[config.mk]
export PLATFORM = asap7
export DESIGN_NAME = cpu_run_controller_flat
export DESIGN_NICKNAME = d
export VERILOG_FILES = /design/src/rtl/cpu_run_controller_if.sv /design/src/rtl/cpu_run_controller.sv /design/src/flat_wrapper.sv
export SDC_FILE = /design/constraint.sdc
export NUM_CORES = 1
export LEC_CHECK = 0
export ABC_AREA = 0
export BUFFER_PORTS_ARGS = -buffer_cell BUFx2_ASAP7_75t_R
export CAP_MARGIN = 25
export CORE_UTILIZATION = 32
export CORNER = TC
export CTS_CLUSTER_SIZE = 12
export DETAILED_ROUTE_END_ITERATION = 12
export HOLD_SLACK_MARGIN = 6.0
export PLACE_DENSITY = 0.64
export REMOVE_ABC_BUFFERS = 1
export SYNTH_ARGS = -nofsm -noshare
export SYNTH_HDL_FRONTEND = slang
export SYNTH_SLANG_ARGS = --single-unit
[constraint.sdc]
# times in ps, capacitances in fF
create_clock -name clk -period 290 [get_ports clk]
set_input_delay 58 -clock clk [delete_from_list [all_inputs] [get_ports clk]]
set_output_delay 58 -clock clk [all_outputs]
set_load 0.5 [all_outputs]
[src/rtl/cpu_run_controller_if.sv]
// cpu_run_controller_if: host command and program-load byte stream handshakes
interface cpu_run_controller_if;
    logic       cmd_valid;
    logic       cmd_ready;
    logic [1:0] cmd;
    logic [7:0] cmd_data;
    logic       load_valid;
    logic       load_ready;
    logic [7:0] load_byte;
    logic       load_last;
    modport master (output cmd_valid, cmd, cmd_data, load_valid, load_byte, load_last,
                    input  cmd_ready, load_ready);
    modport slave  (input  cmd_valid, cmd, cmd_data, load_valid, load_byte, load_last,
                    output cmd_ready, load_ready);
endinterface

[src/rtl/cpu_run_controller.sv]
// cpu_run_controller: loads program memory and sequences CPU reset, run, step and halt
module cpu_run_controller #(
    parameter int          RESET_CYCLES = 2,
    parameter logic [15:0] MAX_CYCLES   = 16'hFFFF
) (
    input  logic                  clk,
    input  logic                  rst_n,
    cpu_run_controller_if.slave   host,
    output logic                  mem_we,
    output logic [7:0]            mem_waddr,
    output logic [15:0]           mem_wdata,
    output logic                  cpu_rst,
    output logic                  cpu_en,
    input  logic                  cpu_halt,
    input  logic [7:0]            cpu_pc,
    input  logic                  bp_en,
    input  logic [7:0]            bp_addr,
    output logic [2:0]            state,
    output logic [2:0]            halt_reason,
    output logic [15:0]           cycle_count,
    output logic                  load_overflow
);
    typedef enum logic [2:0] {IDLE, LOAD, RESET, RUN, STEP, HALTED} state_t;
    localparam logic [1:0] C_LOAD = 2'd0, C_RUN = 2'd1, C_STEP = 2'd2, C_STOP = 2'd3;
    state_t      st;
    logic [15:0] rcnt;
    logic [7:0]  ptr, lo;
    logic        odd, resumed;
    logic        cmd_acc, load_acc, bp_hit, stop_cmd, wd, stop;
    assign state           = st;
    assign host.cmd_ready  = st == IDLE || st == HALTED || st == RUN;
    assign host.load_ready = st == LOAD;
    assign cpu_rst         = st == IDLE || st == LOAD || st == RESET;
    assign cmd_acc         = host.cmd_valid & host.cmd_ready;
    assign load_acc        = host.load_valid & host.load_ready;
    // The first cycle after a resume ignores the breakpoint so the CPU can step off it
    assign bp_hit          = bp_en && cpu_pc == bp_addr && !resumed;
    assign stop_cmd        = cmd_acc && host.cmd == C_STOP;
    assign wd              = cycle_count == MAX_CYCLES;
    assign stop            = cpu_halt | bp_hit | stop_cmd | wd;
    assign cpu_en          = (st == RUN && !stop) || st == STEP;
    always_ff @(posedge clk or negedge rst_n) begin
        if (!rst_n) begin
            st            <= IDLE;
            mem_we        <= 1'b0;
            mem_waddr     <= '0;
            mem_wdata     <= '0;
            halt_reason   <= '0;
            cycle_count   <= '0;
            load_overflow <= 1'b0;
            rcnt          <= '0;
            ptr           <= '0;
            lo            <= '0;
            odd           <= 1'b0;
            resumed       <= 1'b0;
        end else begin
            mem_we <= 1'b0;
            if (cpu_en && !wd) cycle_count <= cycle_count + 16'd1;
            case (st)
                IDLE, HALTED: if (cmd_acc) begin
                    if (host.cmd == C_LOAD) begin
                        st            <= LOAD;
                        ptr           <= host.cmd_data;
                        load_overflow <= 1'b0;
                        odd           <= 1'b0;
                    end else if (host.cmd == C_RUN && (st == IDLE || !host.cmd_data[0])) begin
                        st          <= RESET;
                        rcnt        <= '0;
                        cycle_count <= '0;
                        halt_reason <= '0;
                    end else if (host.cmd == C_RUN) begin
                        st          <= RUN;
                        halt_reason <= '0;
                        resumed     <= 1'b1;
                    end else if (host.cmd == C_STEP && st == HALTED && !cpu_halt) begin
                        st <= STEP;
                    end
                end
                LOAD: if (load_acc) begin
                    if (odd || host.load_last) begin
                        mem_we    <= 1'b1;
                        mem_waddr <= ptr;
                        mem_wdata <= odd ? {host.load_byte, lo} : {8'h00, host.load_byte};
                        ptr       <= ptr + 8'd1;
                        if (ptr == 8'hFF) load_overflow <= 1'b1;
                    end else begin
                        lo <= host.load_byte;
                    end
                    odd <= !odd;
                    if (host.load_last) st <= IDLE;
                end
                RESET: if (rcnt == 16'(RESET_CYCLES - 1)) st <= RUN; else rcnt <= rcnt + 16'd1;
                RUN: begin
                    resumed <= 1'b0;
                    if (stop) begin
                        st          <= HALTED;
                        halt_reason <= cpu_halt ? 3'd1 : bp_hit ? 3'd2 : stop_cmd ? 3'd3 : 3'd4;
                    end
                end
                STEP: begin
                    st          <= HALTED;
                    halt_reason <= 3'd5;
                end
                default: st <= IDLE;
            endcase
        end
    end
endmodule

[src/flat_wrapper.sv]
// flat-port wrapper written by rule: the top's interface ports become plain ports
module cpu_run_controller_flat 
#(
    parameter int          RESET_CYCLES = 2,
    parameter logic [15:0] MAX_CYCLES   = 16'hFFFF
)
  (clk, rst_n, mem_we, mem_waddr, mem_wdata, cpu_rst, cpu_en, cpu_halt, cpu_pc, bp_en, bp_addr, state, halt_reason, cycle_count, load_overflow, host_cmd_valid, host_cmd, host_cmd_data, host_load_valid, host_load_byte, host_load_last, host_cmd_ready, host_load_ready);
  cpu_run_controller_if host_i ();
  input  logic clk;
  input  logic rst_n;
  output logic mem_we;
  output logic [7:0] mem_waddr;
  output logic [15:0] mem_wdata;
  output logic cpu_rst;
  output logic cpu_en;
  input  logic cpu_halt;
  input  logic [7:0] cpu_pc;
  input  logic bp_en;
  input  logic [7:0] bp_addr;
  output logic [2:0] state;
  output logic [2:0] halt_reason;
  output logic [15:0] cycle_count;
  output logic load_overflow;
  input wire logic [$bits(host_i.cmd_valid)-1:0] host_cmd_valid;
  input wire logic [$bits(host_i.cmd)-1:0] host_cmd;
  input wire logic [$bits(host_i.cmd_data)-1:0] host_cmd_data;
  input wire logic [$bits(host_i.load_valid)-1:0] host_load_valid;
  input wire logic [$bits(host_i.load_byte)-1:0] host_load_byte;
  input wire logic [$bits(host_i.load_last)-1:0] host_load_last;
  output wire logic [$bits(host_i.cmd_ready)-1:0] host_cmd_ready;
  output wire logic [$bits(host_i.load_ready)-1:0] host_load_ready;
  assign host_i.cmd_valid = host_cmd_valid;
  assign host_i.cmd = host_cmd;
  assign host_i.cmd_data = host_cmd_data;
  assign host_i.load_valid = host_load_valid;
  assign host_i.load_byte = host_load_byte;
  assign host_i.load_last = host_load_last;
  assign host_cmd_ready = host_i.cmd_ready;
  assign host_load_ready = host_i.load_ready;
  cpu_run_controller #(.RESET_CYCLES(RESET_CYCLES), .MAX_CYCLES(MAX_CYCLES)) u_core (.clk(clk), .rst_n(rst_n), .host(host_i), .mem_we(mem_we), .mem_waddr(mem_waddr), .mem_wdata(mem_wdata), .cpu_rst(cpu_rst), .cpu_en(cpu_en), .cpu_halt(cpu_halt), .cpu_pc(cpu_pc), .bp_en(bp_en), .bp_addr(bp_addr), .state(state), .halt_reason(halt_reason), .cycle_count(cycle_count), .load_overflow(load_overflow));
endmodule
* Yosys cells after proc, flatten, opt, wreduce, memory -nomap -nowiden *
Cells that the tools add are included.

storage, ports and cells
  bits in registers = 82
  input port bits = 41
  output and inout bits = 52
  logic and storage cells = 136

cells by class
  $add $sub $neg = 3
  equal/unequal tests = 27
  mux-type cells = 51
  bitwise gates (word level) = 6
  reductions and logical operators = 37

operators by type and width
  kind                                                                    number
  16-bit two-way mux                                                      10
  3-bit two-way mux                                                       17
  16-bit by 1-bit adder with 16-bit output, second input constant         2
  8-bit two-way mux                                                       4
  16-bit case mux with 2 select lines                                     1
  5-bit AND reduction                                                     4
  16-bit by 1-bit equality test with 1-bit output, second input constant  1
  16-bit equality test, second input constant                             1
  2-bit != test, second input constant                                    8
  8-bit case mux with 2 select lines                                      1
  3-bit case mux with 5 select lines                                      1
  1-bit two-way mux                                                       13
  6-bit AND reduction                                                     2
  2-bit by 1-bit != test with 1-bit output, second input constant         5
  3-bit case mux with 3 select lines                                      1
  8-bit by 1-bit adder with 8-bit output, second input constant           1
  8-bit equality test                                                     1
  8-bit equality test, second input constant                              1
  1-bit logical AND                                                       8
  1-bit logical OR                                                        7
  3-bit by 2-bit equality test with 1-bit output, second input constant   2
  3-bit equality test, second input constant                              2
  1-bit logical NOT                                                       6
  1-bit case mux with 2 select lines                                      3
  other kinds (15)                                                        22

* Depth between registers and ports, before layout *
Gate-level depths: netlist of the first run.

  word-level depth = 16
  mapped depth = 10
  gate-level depth less buffers = 7

* Worst setup path before layout of the first run *
OpenSTA, ideal clock, no wires.

  path kind = flip-flop to flip-flop
  start = reg u_core.rcnt[0]
  end = reg u_core.rcnt[10]
  library setup time = 18.8 ps
  data arrival time = 296.0 ps
  data required time = 271.2 ps
  slack = -24.8 ps
  cell stages (with the launch flop) = 9
  path buffers = 2
  clock period less this slack = 314.8 ps
  cell sequence = DFFASRHQNx1 OR3x1 OR2x2 BUFx3 OR3x1 AO21x1 BUFx3 XOR2x2 AND2x2

between the ends
  word-level cells in the longest chain between the ends = 3
  elaborated cells on any way between the ends = 6
  those cells by class = add/sub: 1; eq/ne: 2; mux: 2; reduce/logical: 1

ends and longest elaborated chain
  item                                                                                                         RTL line                  source
  from (decl)                                                                                                  cpu_run_controller.sv:26  logic [15:0] rcnt;
  from (signal assigned)                                                                                       cpu_run_controller.sv:51  rcnt <= '0;
  from (signal assigned)                                                                                       cpu_run_controller.sv:68  rcnt <= '0;
  from (signal assigned)                                                                                       cpu_run_controller.sv:92  RESET: if (rcnt == 16'(RESET_CYCLES - 1)) st <= RUN; else rcnt <= rcnt + 16'd1;
  16-bit by 1-bit adder with 16-bit output or 16-bit by 1-bit equality test with 1-bit output (tied branches)  cpu_run_controller.sv:92
  16-bit two-way mux or 2-bit != test (tied branches)                                                          -
  16-bit case mux with 2 select lines or 5-bit AND reduction (tied branches)                                   -

Several ways; a longest one is shown, not always the timed one. The select of a mux whose other input is x is not followed.
A chain may end at the register's enable or synchronous reset.

* Worst setup path in the final report of the first run *
  start = reg u_core.cycle_count[6]
  end = out cpu_en

between the ends
  word-level cells in the longest chain between the ends = 5

ends and longest elaborated chain
  item                    RTL line                  source
  from (decl)             cpu_run_controller.sv:20  output logic [15:0] cycle_count,
  from (signal assigned)  cpu_run_controller.sv:58  if (cpu_en && !wd) cycle_count <= cycle_count + 16'd1;
  16-bit equality test    cpu_run_controller.sv:39  assign wd = cycle_count == MAX_CYCLES;
  1-bit OR                cpu_run_controller.sv:40  assign stop = cpu_halt | bp_hit | stop_cmd | wd;
  1-bit logical NOT       cpu_run_controller.sv:41  assign cpu_en = (st == RUN && !stop) || st == STEP;
  1-bit logical AND       cpu_run_controller.sv:41
  1-bit logical OR        cpu_run_controller.sv:41
  to (decl)               flat_wrapper.sv:15        output logic cpu_en;

Every way passes these cells.

==> metrics, run 1 <==
antenna viol nets, final 0; Max VDD drop about 6.0 mV; via count 5643; I/O Buffers 92; crit path max fanout 3; Worst-path clk slew 26 ps; WP data arrival about 300 ps; GRT Total Usage 0.0701; Seq pwr share 0.297; Finished Layout Cells 880; insertion delay to the later sink of the worst-skew pair 67 ps; Synth top area share 0.454; M3 Wirelength slightly below 800 um; dpl cells 809; top cells by area, synth DFFASRHQNx1, OAI21x1, OA211x2; fin util 0.464; skew final 5.38 ps; clock share of power 0.120; share of synthesized flip-flops with an asynchronous set or reset 1.00; Crit path required time 232 ps; Nets between 800 and 900; Cell Int Power 0.00119 W; LEAKAGE ~84 nW; relative slew slack 0.447; number of max-cap violations 0; maximum number of pins on one net before global-route repair 83; DRT iter0 DRCs 83; crit share post-route 1.25; crit path capture type primary output; synth warn 1; grt ovf 0; CTS Buf Count 9; Core Region 209 sq um; detailed-placement wirelength estimate roughly 1.2 mm; total die area 276 sq um; Reg2Reg Depth 12; kind of critical path reg2out; crit path max-delay cell type DFFASRHQNx1; share of cells above drive strength 1 0.461; flop-to-flop setup slack -62 ps; RR Startpoint u_core.cycle_count[6]; syn avg cell area 0.142 sq um; worst slew pin tran 177 ps; drt wl/cell between 1.5 and 2 um; root buffer cell BUFx4; drt drc 0; ant diodes 0; Area Overhead vs Synth 41.4%; CP top delay family simple AND/OR/NAND/NOR gates; Design Power 0.00187 W; CTS tree done; Post-Syn Instances between 400 and 500; worst path cell trace OR4x2, OR5x1, NOR2x1, OR3x4, NAND2x2, BUFx3; WP buf/inv 1; final slew viol count 0; wire length on M4 166 um; failing checks negative setup slack; Yosys reg bits 82; Num Clock Sinks 82; Crit Reg-Reg Endpoint u_core.halt_reason[2]; top layer in use M5; f_max 2.75 GHz; outcome complete, but fails checks; net switching power roughly 0.00068 W; Switching Fraction 0.363; Power Density 19300 mW/mm^2; Final Hold Fails 0; die height 16.6 um; Initial Util 0.328; num rows 53; combinational group share of total power 0.583; drt first pass iters 3; CP Launch Type register; part of the Yosys area used for sequential elements 0.454; Synth area leader DFFASRHQNx1; RSZ-0062 raised after global routing true; Synth top cells by count DFFASRHQNx1, INVx1, OR3x1; H-tree depth 3; Boundary Pins 93; final wirelength 1.60 mm; gpl congestion 0.565; worst hold path type in2async; Final Setup Violations 68; Final WS setup -73.9 ps; dominant synthesized flop cell DFFASRHQNx1; first-pass GRT wire length 2.54 mm; count leader, synth DFFASRHQNx1; via/cell ratio ~6.4; biggest cell delay along the critical path 65 ps; Final min period 364 ps; vias in the first global route 5227; Longest Clk Path Bufs 2; Mapped Area 68.5 sq um; Netlist cell types 42; chip width 16.6 um; WL M2 595 um
power by group through the flow:
stage	logic, W	clock network [W]	registers (W)
global route	0.00114	0.000236	0.000561
global placement	0.000838	0	0.000560
detailed placement	0.000847	0	0.000563
CTS	0.00103	0.000228	0.000552
floorplan	0.000514	0	0.000594
finish	0.00109	0.000224	0.000553
routing by layer:
layer,global-route usage,vias up
M4,0.0257,61
M1,-,2139
M5,0.0208,0
M2,0.160,3094
M3,0.137,349
M7,0,-
M6,0,0
worst reg2reg max path: cells and delay by family, from the launching register on:
kind / cells / stage delay, ps
buffers and inverters: 6 / 100
DFF: 1 / 65
and+or+nand+nor: 5 / 159
AOI/OAI and AO/OA: 1 / 11
cells by family after synthesis:
kind of cell | count (synthesis) | share of synthesized area
AO/OA/AOI/OAI | 143 | 0.234
XOR/XNOR | 12 | 0.0281
buffers and inverters | 92 | 0.0794
flip-flops | 82 | 0.454
other | 1 | 0.000639
AND/OR/NAND/NOR | 151 | 0.204
stage by stage:
step / hold slack (ps) / cell area (sq um) / setup WS (ps) / setup TNS, ps
after floorplan: 36.8 / 69.6 / -90.7 / -2608
after global placement: 57.9 / 86.3 / -16.1 / -170
after detailed placement: 58.3 / 86.3 / -20.3 / -253
after CTS: 8.37 / 94.7 / -74.1 / -1434
after global routing: 6.29 / 96.8 / -85.8 / -2327
final: 9.62 / 96.8 / -73.9 / -1693
repair_timing:
action                     4_1_cts  5_1_grt
hold endpoints to repair         0        1
gates resized for setup         67       32
setup endpoints to repair       45       74
setup buffers                   45       16
gates cloned                     3        1
pin swaps                       54       39
hold buffers                     0        1
flip-flops by register name, summed over array words and instances, names as in the netlist:
signal and count:
u_core.resumed 1, u_core.ptr 8, u_core.rcnt 16, u_core.state 3
u_core.cycle_count 16, u_core.lo 8, u_core.mem_waddr 8, u_core.odd 1
u_core.halt_reason 3, u_core.load_overflow 1, u_core.mem_wdata 16, u_core.mem_we 1
final cells by class:
| cell class | count | area (sq um) |
|---|---|---|
| inverters | 67 | 3.15 |
| clock buffers | 12 | 1.47 |
| repair buffers | 220 | 20.8 |
| clock inverters | 4 | 0.394 |
| fillers | 1028 | 112 |
| flip-flops and latches | 82 | 31.1 |
| multi-input cells | 307 | 33.3 |
| well taps | 106 | 3.09 |
| tie cells | 82 | 3.59 |
worst max path at each step:
| stage | from | to | slack (ps) | cells past startpoint |
|---|---|---|---|---|
| finish | u_core.cycle_count[6] | cpu_en | -74 | 6 |
| global route | u_core.cycle_count[6] | cpu_en | -86 | 6 |
| CTS | u_core.cycle_count[6] | cpu_en | -74 | 6 |
| detailed placement | cpu_pc[1] | u_core.cycle_count[1] | -20 | 8 |
| global placement | cpu_pc[1] | u_core.cycle_count[4] | -16 | 8 |
| floorplan | u_core.state[1] | u_core.ptr[0] | -91 | 7 |
placed cells by master, fill, tap and decap left out, types with 3 or more instances in the layout:
cell and count:
AND2x2 8, AND3x1 15, AND3x2 3, AND4x1 3
AO21x1 28, AO221x1 3, AO22x1 8, AOI21x1 19
BUFx12f 5, BUFx2 88, BUFx3 94, BUFx4 9
BUFx6f 33, DFFASRHQNx1 82, INVx1 62, INVx4 3
NAND2x1 21, NAND2x2 8, NOR2x1 17, NOR2x2 5
OA211x2 25, OA21x2 25, OAI21x1 26, OR2x2 13
OR3x1 33, OR4x1 10, OR4x2 3, TIEHIx1 82
XNOR2x2 10
(Power assumes the default switching activity.)
==> run 2, diff against run 1 <==
--- a/config.mk
+++ b/config.mk
@@ -8,13 +8,14 @@
 export ABC_AREA = 0
 export BUFFER_PORTS_ARGS = -buffer_cell BUFx2_ASAP7_75t_R
 export CAP_MARGIN = 25
-export CORE_UTILIZATION = 32
+export CORE_UTILIZATION = 47
 export CORNER = TC
 export CTS_CLUSTER_SIZE = 12
 export DETAILED_ROUTE_END_ITERATION = 12
 export HOLD_SLACK_MARGIN = 6.0
-export PLACE_DENSITY = 0.64
+export PLACE_DENSITY = 0.83
 export REMOVE_ABC_BUFFERS = 1
 export SYNTH_ARGS = -nofsm -noshare
 export SYNTH_HDL_FRONTEND = slang
 export SYNTH_SLANG_ARGS = --single-unit
+export TNS_END_PERCENT = 30
==> run 2 against run 1 <==
Against the previous run:
- the run still ends with negative setup slack unresolved
- design area decreased by 5.4%
- clock power is 7% lower
- worst hold slack worse by 3.9 ps
- sequential power about the same
- first-iteration DRC count is 100% higher
- critical path type unchanged
- sequential share of layout area grew 1.8 points
- sequential cell count unchanged
- worst setup slack worse by 0.77 ps
==> metrics, run 2 (synthesis results as in run 1) <==
GRT Total Usage 0.0942; via/cell ratio 6.73; antenna viol nets, final 0; I/O Buffers 92; crit path max fanout 3; die height 14.1 um; Num Clock Sinks 82; CTS Buf Count 9; ant diodes 0; CP Launch Type register; fillers 690; drt wl/cell 1.82 um; DRT iter0 DRCs 170; most frequent cells in the layout BUFx2, BUFx3, DFFASRHQNx1, TIEHIx1, INVx1; Switching Fraction 0.365; total die area 198 sq um; Setup TNS -955 ps; Initial Util 0.479; crit share post-route 1.26; first-pass GRT wire length 2.42 mm; root buffer cell BUFx4; Power Density 19100 mW/mm^2; num rows 44; outcome complete, but fails checks; combinational group share of total power 0.566; worst hold path type in2async; vias in the first global route 5269; detailed-placement wirelength estimate around 1.1 mm; final slew viol count 0; Max VDD drop 5.61 mV; drt drc 0; top flop regs u_core.cycle_count x16, u_core.mem_wdata x16, u_core.rcnt x16; insertion delay to the later sink of the worst-skew pair approximately 65 ps; f_max 2.74 GHz; Final WS setup -74.7 ps; LEAKAGE 75.0 nW; Nets roughly 790; crit path capture type primary output; Boundary Pins just over 90; grt ovf 0; number of max-cap violations 0; WP data arrival 307 ps; CTS tree done; Core Region roughly 140 sq um; leading cell type in the layout, fill and taps excluded BUFx2; Final Hold Fails 0; share of cells above drive strength 1 0.433; maximum number of pins on one net before global-route repair 83; # hold bufs at CTS 0; skew final 4.63 ps; chip width 14.1 um; gpl congestion 0.592; hold slack 5.71 ps; Worst-path clk slew about 26 ps; Final min period 365 ps; relative slew slack 0.387; Cell Int Power 0.00111 W; Finished Layout Cells 837; via count 5633; Crit path required time between 200 and 250 ps; final wirelength 1.52 mm; drt first pass iters 4; Longest Clk Path Bufs 2; Area Overhead vs Synth 33.8%; RSZ-0062 raised after global routing true; kind of critical path reg2out; Seq pwr share 0.315; Final Setup Violations 54; worst slew pin tran 196 ps; H-tree depth 3; clock share of power 0.119; net switching power approximately 0.00064 W; failing checks negative setup slack; dpl cells a little under 800
==> run 2: cell count changes in the layout (fill, tap and decap cells not counted), moves of 3 or more <==
cell     previous run  this run
NAND2x1            21        26
BUFx12f             5         0
NAND2x2             8         3
BUFx2              88        91
NOR2x1             17        20
BUFx3              94        86
BUFx6f             33        20
NOR2x2              5         2
==> run 2: per-layer routing <==
layer	vias to the layer above	wire length [um]	share of wire	track usage
M7	-	0	0	0
M6	0	0	0	0
M5	0	55	0.036	0.0289
M4	61	204	0.13	0.0403
M3	429	762	0.50	0.193
M2	3053	497	0.33	0.199
M1	2090	-	-	-
==> run 2: worst max-delay path, stage by stage (launching register included) <==
cell and delay [ps]:
DFFASRHQNx1 67, OR4x2 53, OR5x1 53, NOR2x1 16, OR3x4 25, NAND2x2 9, BUFx3 17
==> run 2: what timing repair did <==
item / 4_1_cts / 5_1_grt
pin swaps: 29 / 25
resized for setup: 22 / 24
endpoints found under the setup margin: 33 / 61
setup buffers: 17 / 16
cloned: 2 / 1
==> run 2: path summary, 6_finish.rpt <==
kind | cells after the start | endpoint | startpoint | slack, ps
worst max-delay path | 6 | cpu_en | u_core.cycle_count[8] | -75
worst min register to register | 1 | u_core.load_overflow | u_core.load_overflow | 57
max in group asynchronous | 2 | u_core.resumed | rst_n | 216
worst max register to register | 9 | u_core.cycle_count[9] | u_core.cycle_count[8] | -36
worst min-delay path | 2 | u_core.mem_waddr[4] | rst_n | 6
min in group clk | 2 | u_core.ptr[5] | host_cmd_data[5] | 10
==> run 2: per-stage QoR <==
| step | setup slack [ps] | instance area (sq um) | power [W] | util |
|---|---|---|---|---|
| floorplan | -90.7 | 69.6 | 0.00111 | - |
| finish | -74.7 | 91.6 | 0.00175 | 0.640 |
| global route | -81.5 | 91.6 | 0.00182 | 0.640 |
| CTS | -72.2 | 89.5 | 0.00169 | 0.625 |
| detailed placement | -19.8 | 85.4 | 0.00141 | 0.597 |
| global placement | -16.3 | 85.4 | 0.00140 | 0.597 |
==> run 2: cell type report <==
| type | count | area, sq um | area share |
|---|---|---|---|
| clock inverters | 3 | 0.262 | 0.00287 |
| inverters | 67 | 3.08 | 0.0336 |
| clock buffers | 13 | 1.44 | 0.0158 |
| flip-flops and latches | 82 | 31.1 | 0.339 |
| multi-input cells | 307 | 32.6 | 0.356 |
| tie cells | 82 | 3.59 | 0.0392 |
| well taps | 88 | 2.57 | 0.0280 |
| repair buffers | 195 | 16.9 | 0.185 |
==> run 2: power groups by stage <==
| stage | sequential (W) | clock [W] | combinational, W |
|---|---|---|---|
| finish | 0.000552 | 0.000209 | 0.000992 |
| global route | 0.000561 | 0.000221 | 0.00104 |
| CTS | 0.000552 | 0.000211 | 0.000924 |
| detailed placement | 0.000562 | 0 | 0.000852 |
| global placement | 0.000559 | 0 | 0.000836 |
| floorplan | 0.000594 | 0 | 0.000514 |
==> run 3, diff against run 2 <==
--- a/config.mk
+++ b/config.mk
@@ -15,6 +15,7 @@
 export HOLD_SLACK_MARGIN = 6.0
 export PLACE_DENSITY = 0.83
 export REMOVE_ABC_BUFFERS = 1
+export SKIP_CTS_REPAIR_TIMING = 1
 export SYNTH_ARGS = -nofsm -noshare
 export SYNTH_HDL_FRONTEND = slang
 export SYNTH_SLANG_ARGS = --single-unit
==> run 3 against run 2 <==
Against the previous run:
- the run still ends with negative setup slack unresolved
- clock skew about the same
- sequential share of layout area grew 0.30 points
- worst setup slack worse by 4.6 ps
- critical path type unchanged
- largest cell class unchanged
==> metrics, run 3 (synthesis results as in run 1) <==
antenna viol nets, final 0; clock share of power 0.120; relative slew slack 0.399; vias in the first global route 5113; final wirelength ~1.5 mm; cell depth of the worst setup path 6; first-pass GRT wire length 2.33 mm; total die area roughly 200 sq um; crit path max fanout 3; root buffer cell BUFx4; Reg2Reg Depth 9; Switching Fraction 0.368; worst slew pin tran 192 ps; number of max-cap violations 0; Final min period 369 ps; maximum number of pins on one net before global-route repair 83; Boundary Pins between 90 and 100; kind of critical path reg2out; top flop regs u_core.cycle_count x16, u_core.mem_wdata x16, u_core.rcnt x16; GRT Total Usage 0.0905; Num Clock Sinks 82; fillers 699; crit path max-delay cell type DFFASRHQNx1; Final Cell Area 90.8 sq um; Final Hold Fails 0; WP data arrival 311 ps; drt wl/cell between 1.5 and 2 um; Seq pwr share 0.320; worst path cell trace OR4x2, OR5x1, NOR2x1, OR3x4, NAND2x1, BUFx2; biggest cell delay along the critical path 67 ps; detailed-placement wirelength estimate about 1.1 mm; DP Area 85.4 sq um; drt drc 0; share of cells above drive strength 1 0.425; Initial Util 0.479; num rows 44; f_max 2.71 GHz; CTS Buf Count 9; skew final 4.65 ps; Crit path required time 232 ps; LEAKAGE 73.9 nW; failing checks negative setup slack; Max VDD drop around 5 mV; outcome complete, but fails checks; Longest Clk Path Bufs 2; drt first pass iters 4; worst hold path type in2async; die height 14.1 um; via/cell ratio 6.68; RSZ-0062 raised after global routing true; grt ovf 0; Cell Int Power around 0.0011 W; Worst-path clk slew 25 ps; Core Region 143 sq um; Nets 775; CTS tree done; I/O Buffers 92; combinational group share of total power 0.560; Power Density 19000 mW/mm^2; CP top delay family simple AND/OR/NAND/NOR gates; Crit Reg-Reg Endpoint u_core.cycle_count[6]; net switching power between 0.0006 and 0.0007 W; Final WS setup -79.2 ps; most frequent cells in the layout BUFx2, DFFASRHQNx1, TIEHIx1, BUFx3, INVx1; final slew viol count 0; area of the multi-input gates approximately 33 sq um; chip width 14.1 um; DRT iter0 DRCs about 170; via count 5524; WP buf/inv 1; Crit. Startpoint u_core.cycle_count[8]; Seq. cell area 31.1 sq um; insertion delay to the later sink of the worst-skew pair 65 ps; Area Overhead vs Synth 32.6%; H-tree depth 3; leading cell type in the layout, fill and taps excluded BUFx2; flop-to-flop setup slack -36 ps; ant diodes 0; crit share post-route 1.27; crit path capture type primary output; gpl congestion 0.592; Setup crit end cpu_en; RR Startpoint u_core.cycle_count[8]; Final Setup Violations 40; CP Launch Type register; hold slack 5.91 ps
[run 3: changes by cell type in the layout (fill, tap and decap cells not counted), sizes merged]
cell / delta
BUF: -10
[run 3: worst min-delay path by stage]
stage                                       end  slack, ps  cells after the start                  from
after CTS                         u_core.ptr[5]          9                      2      host_cmd_data[5]
after global routing              u_core.ptr[5]          7                      2      host_cmd_data[5]
after detailed placement   u_core.load_overflow         58                      1  u_core.load_overflow
final                       u_core.mem_waddr[4]          6                      2                 rst_n
after global placement      u_core.mem_wdata[5]         58                      1   u_core.mem_wdata[5]
after floorplan           u_core.cycle_count[0]         37                      0                 rst_n
[run 3: metal layers]
metal	part of all wire	GRT usage	up-vias	routed length (um)
M2	0.33	0.192	2983	486
M4	0.13	0.0419	62	200
M6	0	0	0	0
M5	0.036	0.0239	0	54
M7	0	0	-	0
M3	0.50	0.185	409	747
M1	-	-	2070	-
[run 3: per-stage QoR]
| step | setup slack (ps) | utilization | instances | total power (W) | setup TNS [ps] |
|---|---|---|---|---|---|
| after floorplan | -90.7 | - | 537 | 0.00111 | -2608 |
| after global placement | -16.3 | 0.597 | 788 | 0.00140 | -104 |
| after detailed placement | -19.8 | 0.597 | 788 | 0.00141 | -193 |
| after CTS | -86.4 | 0.609 | 804 | 0.00162 | -472 |
| after global routing | -87.7 | 0.635 | 827 | 0.00179 | -1040 |
| final | -79.2 | 0.635 | 827 | 0.00172 | -693 |
[run 3: area by class of cell]
type / instances / area share
multi-input combinational: 307 / 0.359
inverter: 67 / 0.0339
clock buffer: 13 / 0.0159
timing repair buffer: 185 / 0.179
clock inverter: 3 / 0.00289
tie: 82 / 0.0395
tap: 88 / 0.0283
sequential: 82 / 0.342
[run 3: worst reg2reg max path, stage delays in order, from the launching register on]
cell	delay, ps
DFFASRHQNx1	67
OR4x2	53
OR5x1	54
NOR2x1	18
BUFx3	22
OR3x1	18
BUFx6f	22
BUFx3	22
OAI21x1	10
OA211x2	36
[run 3: power groups by stage]
| stage | logic [W] | clock network, W | registers, W |
|---|---|---|---|
| floorplan | 0.000514 | 0 | 0.000594 |
| global placement | 0.000836 | 0 | 0.000559 |
| detailed placement | 0.000852 | 0 | 0.000562 |
| CTS | 0.000855 | 0.000211 | 0.000553 |
| global route | 0.00101 | 0.000221 | 0.000560 |
| finish | 0.000965 | 0.000207 | 0.000551 |
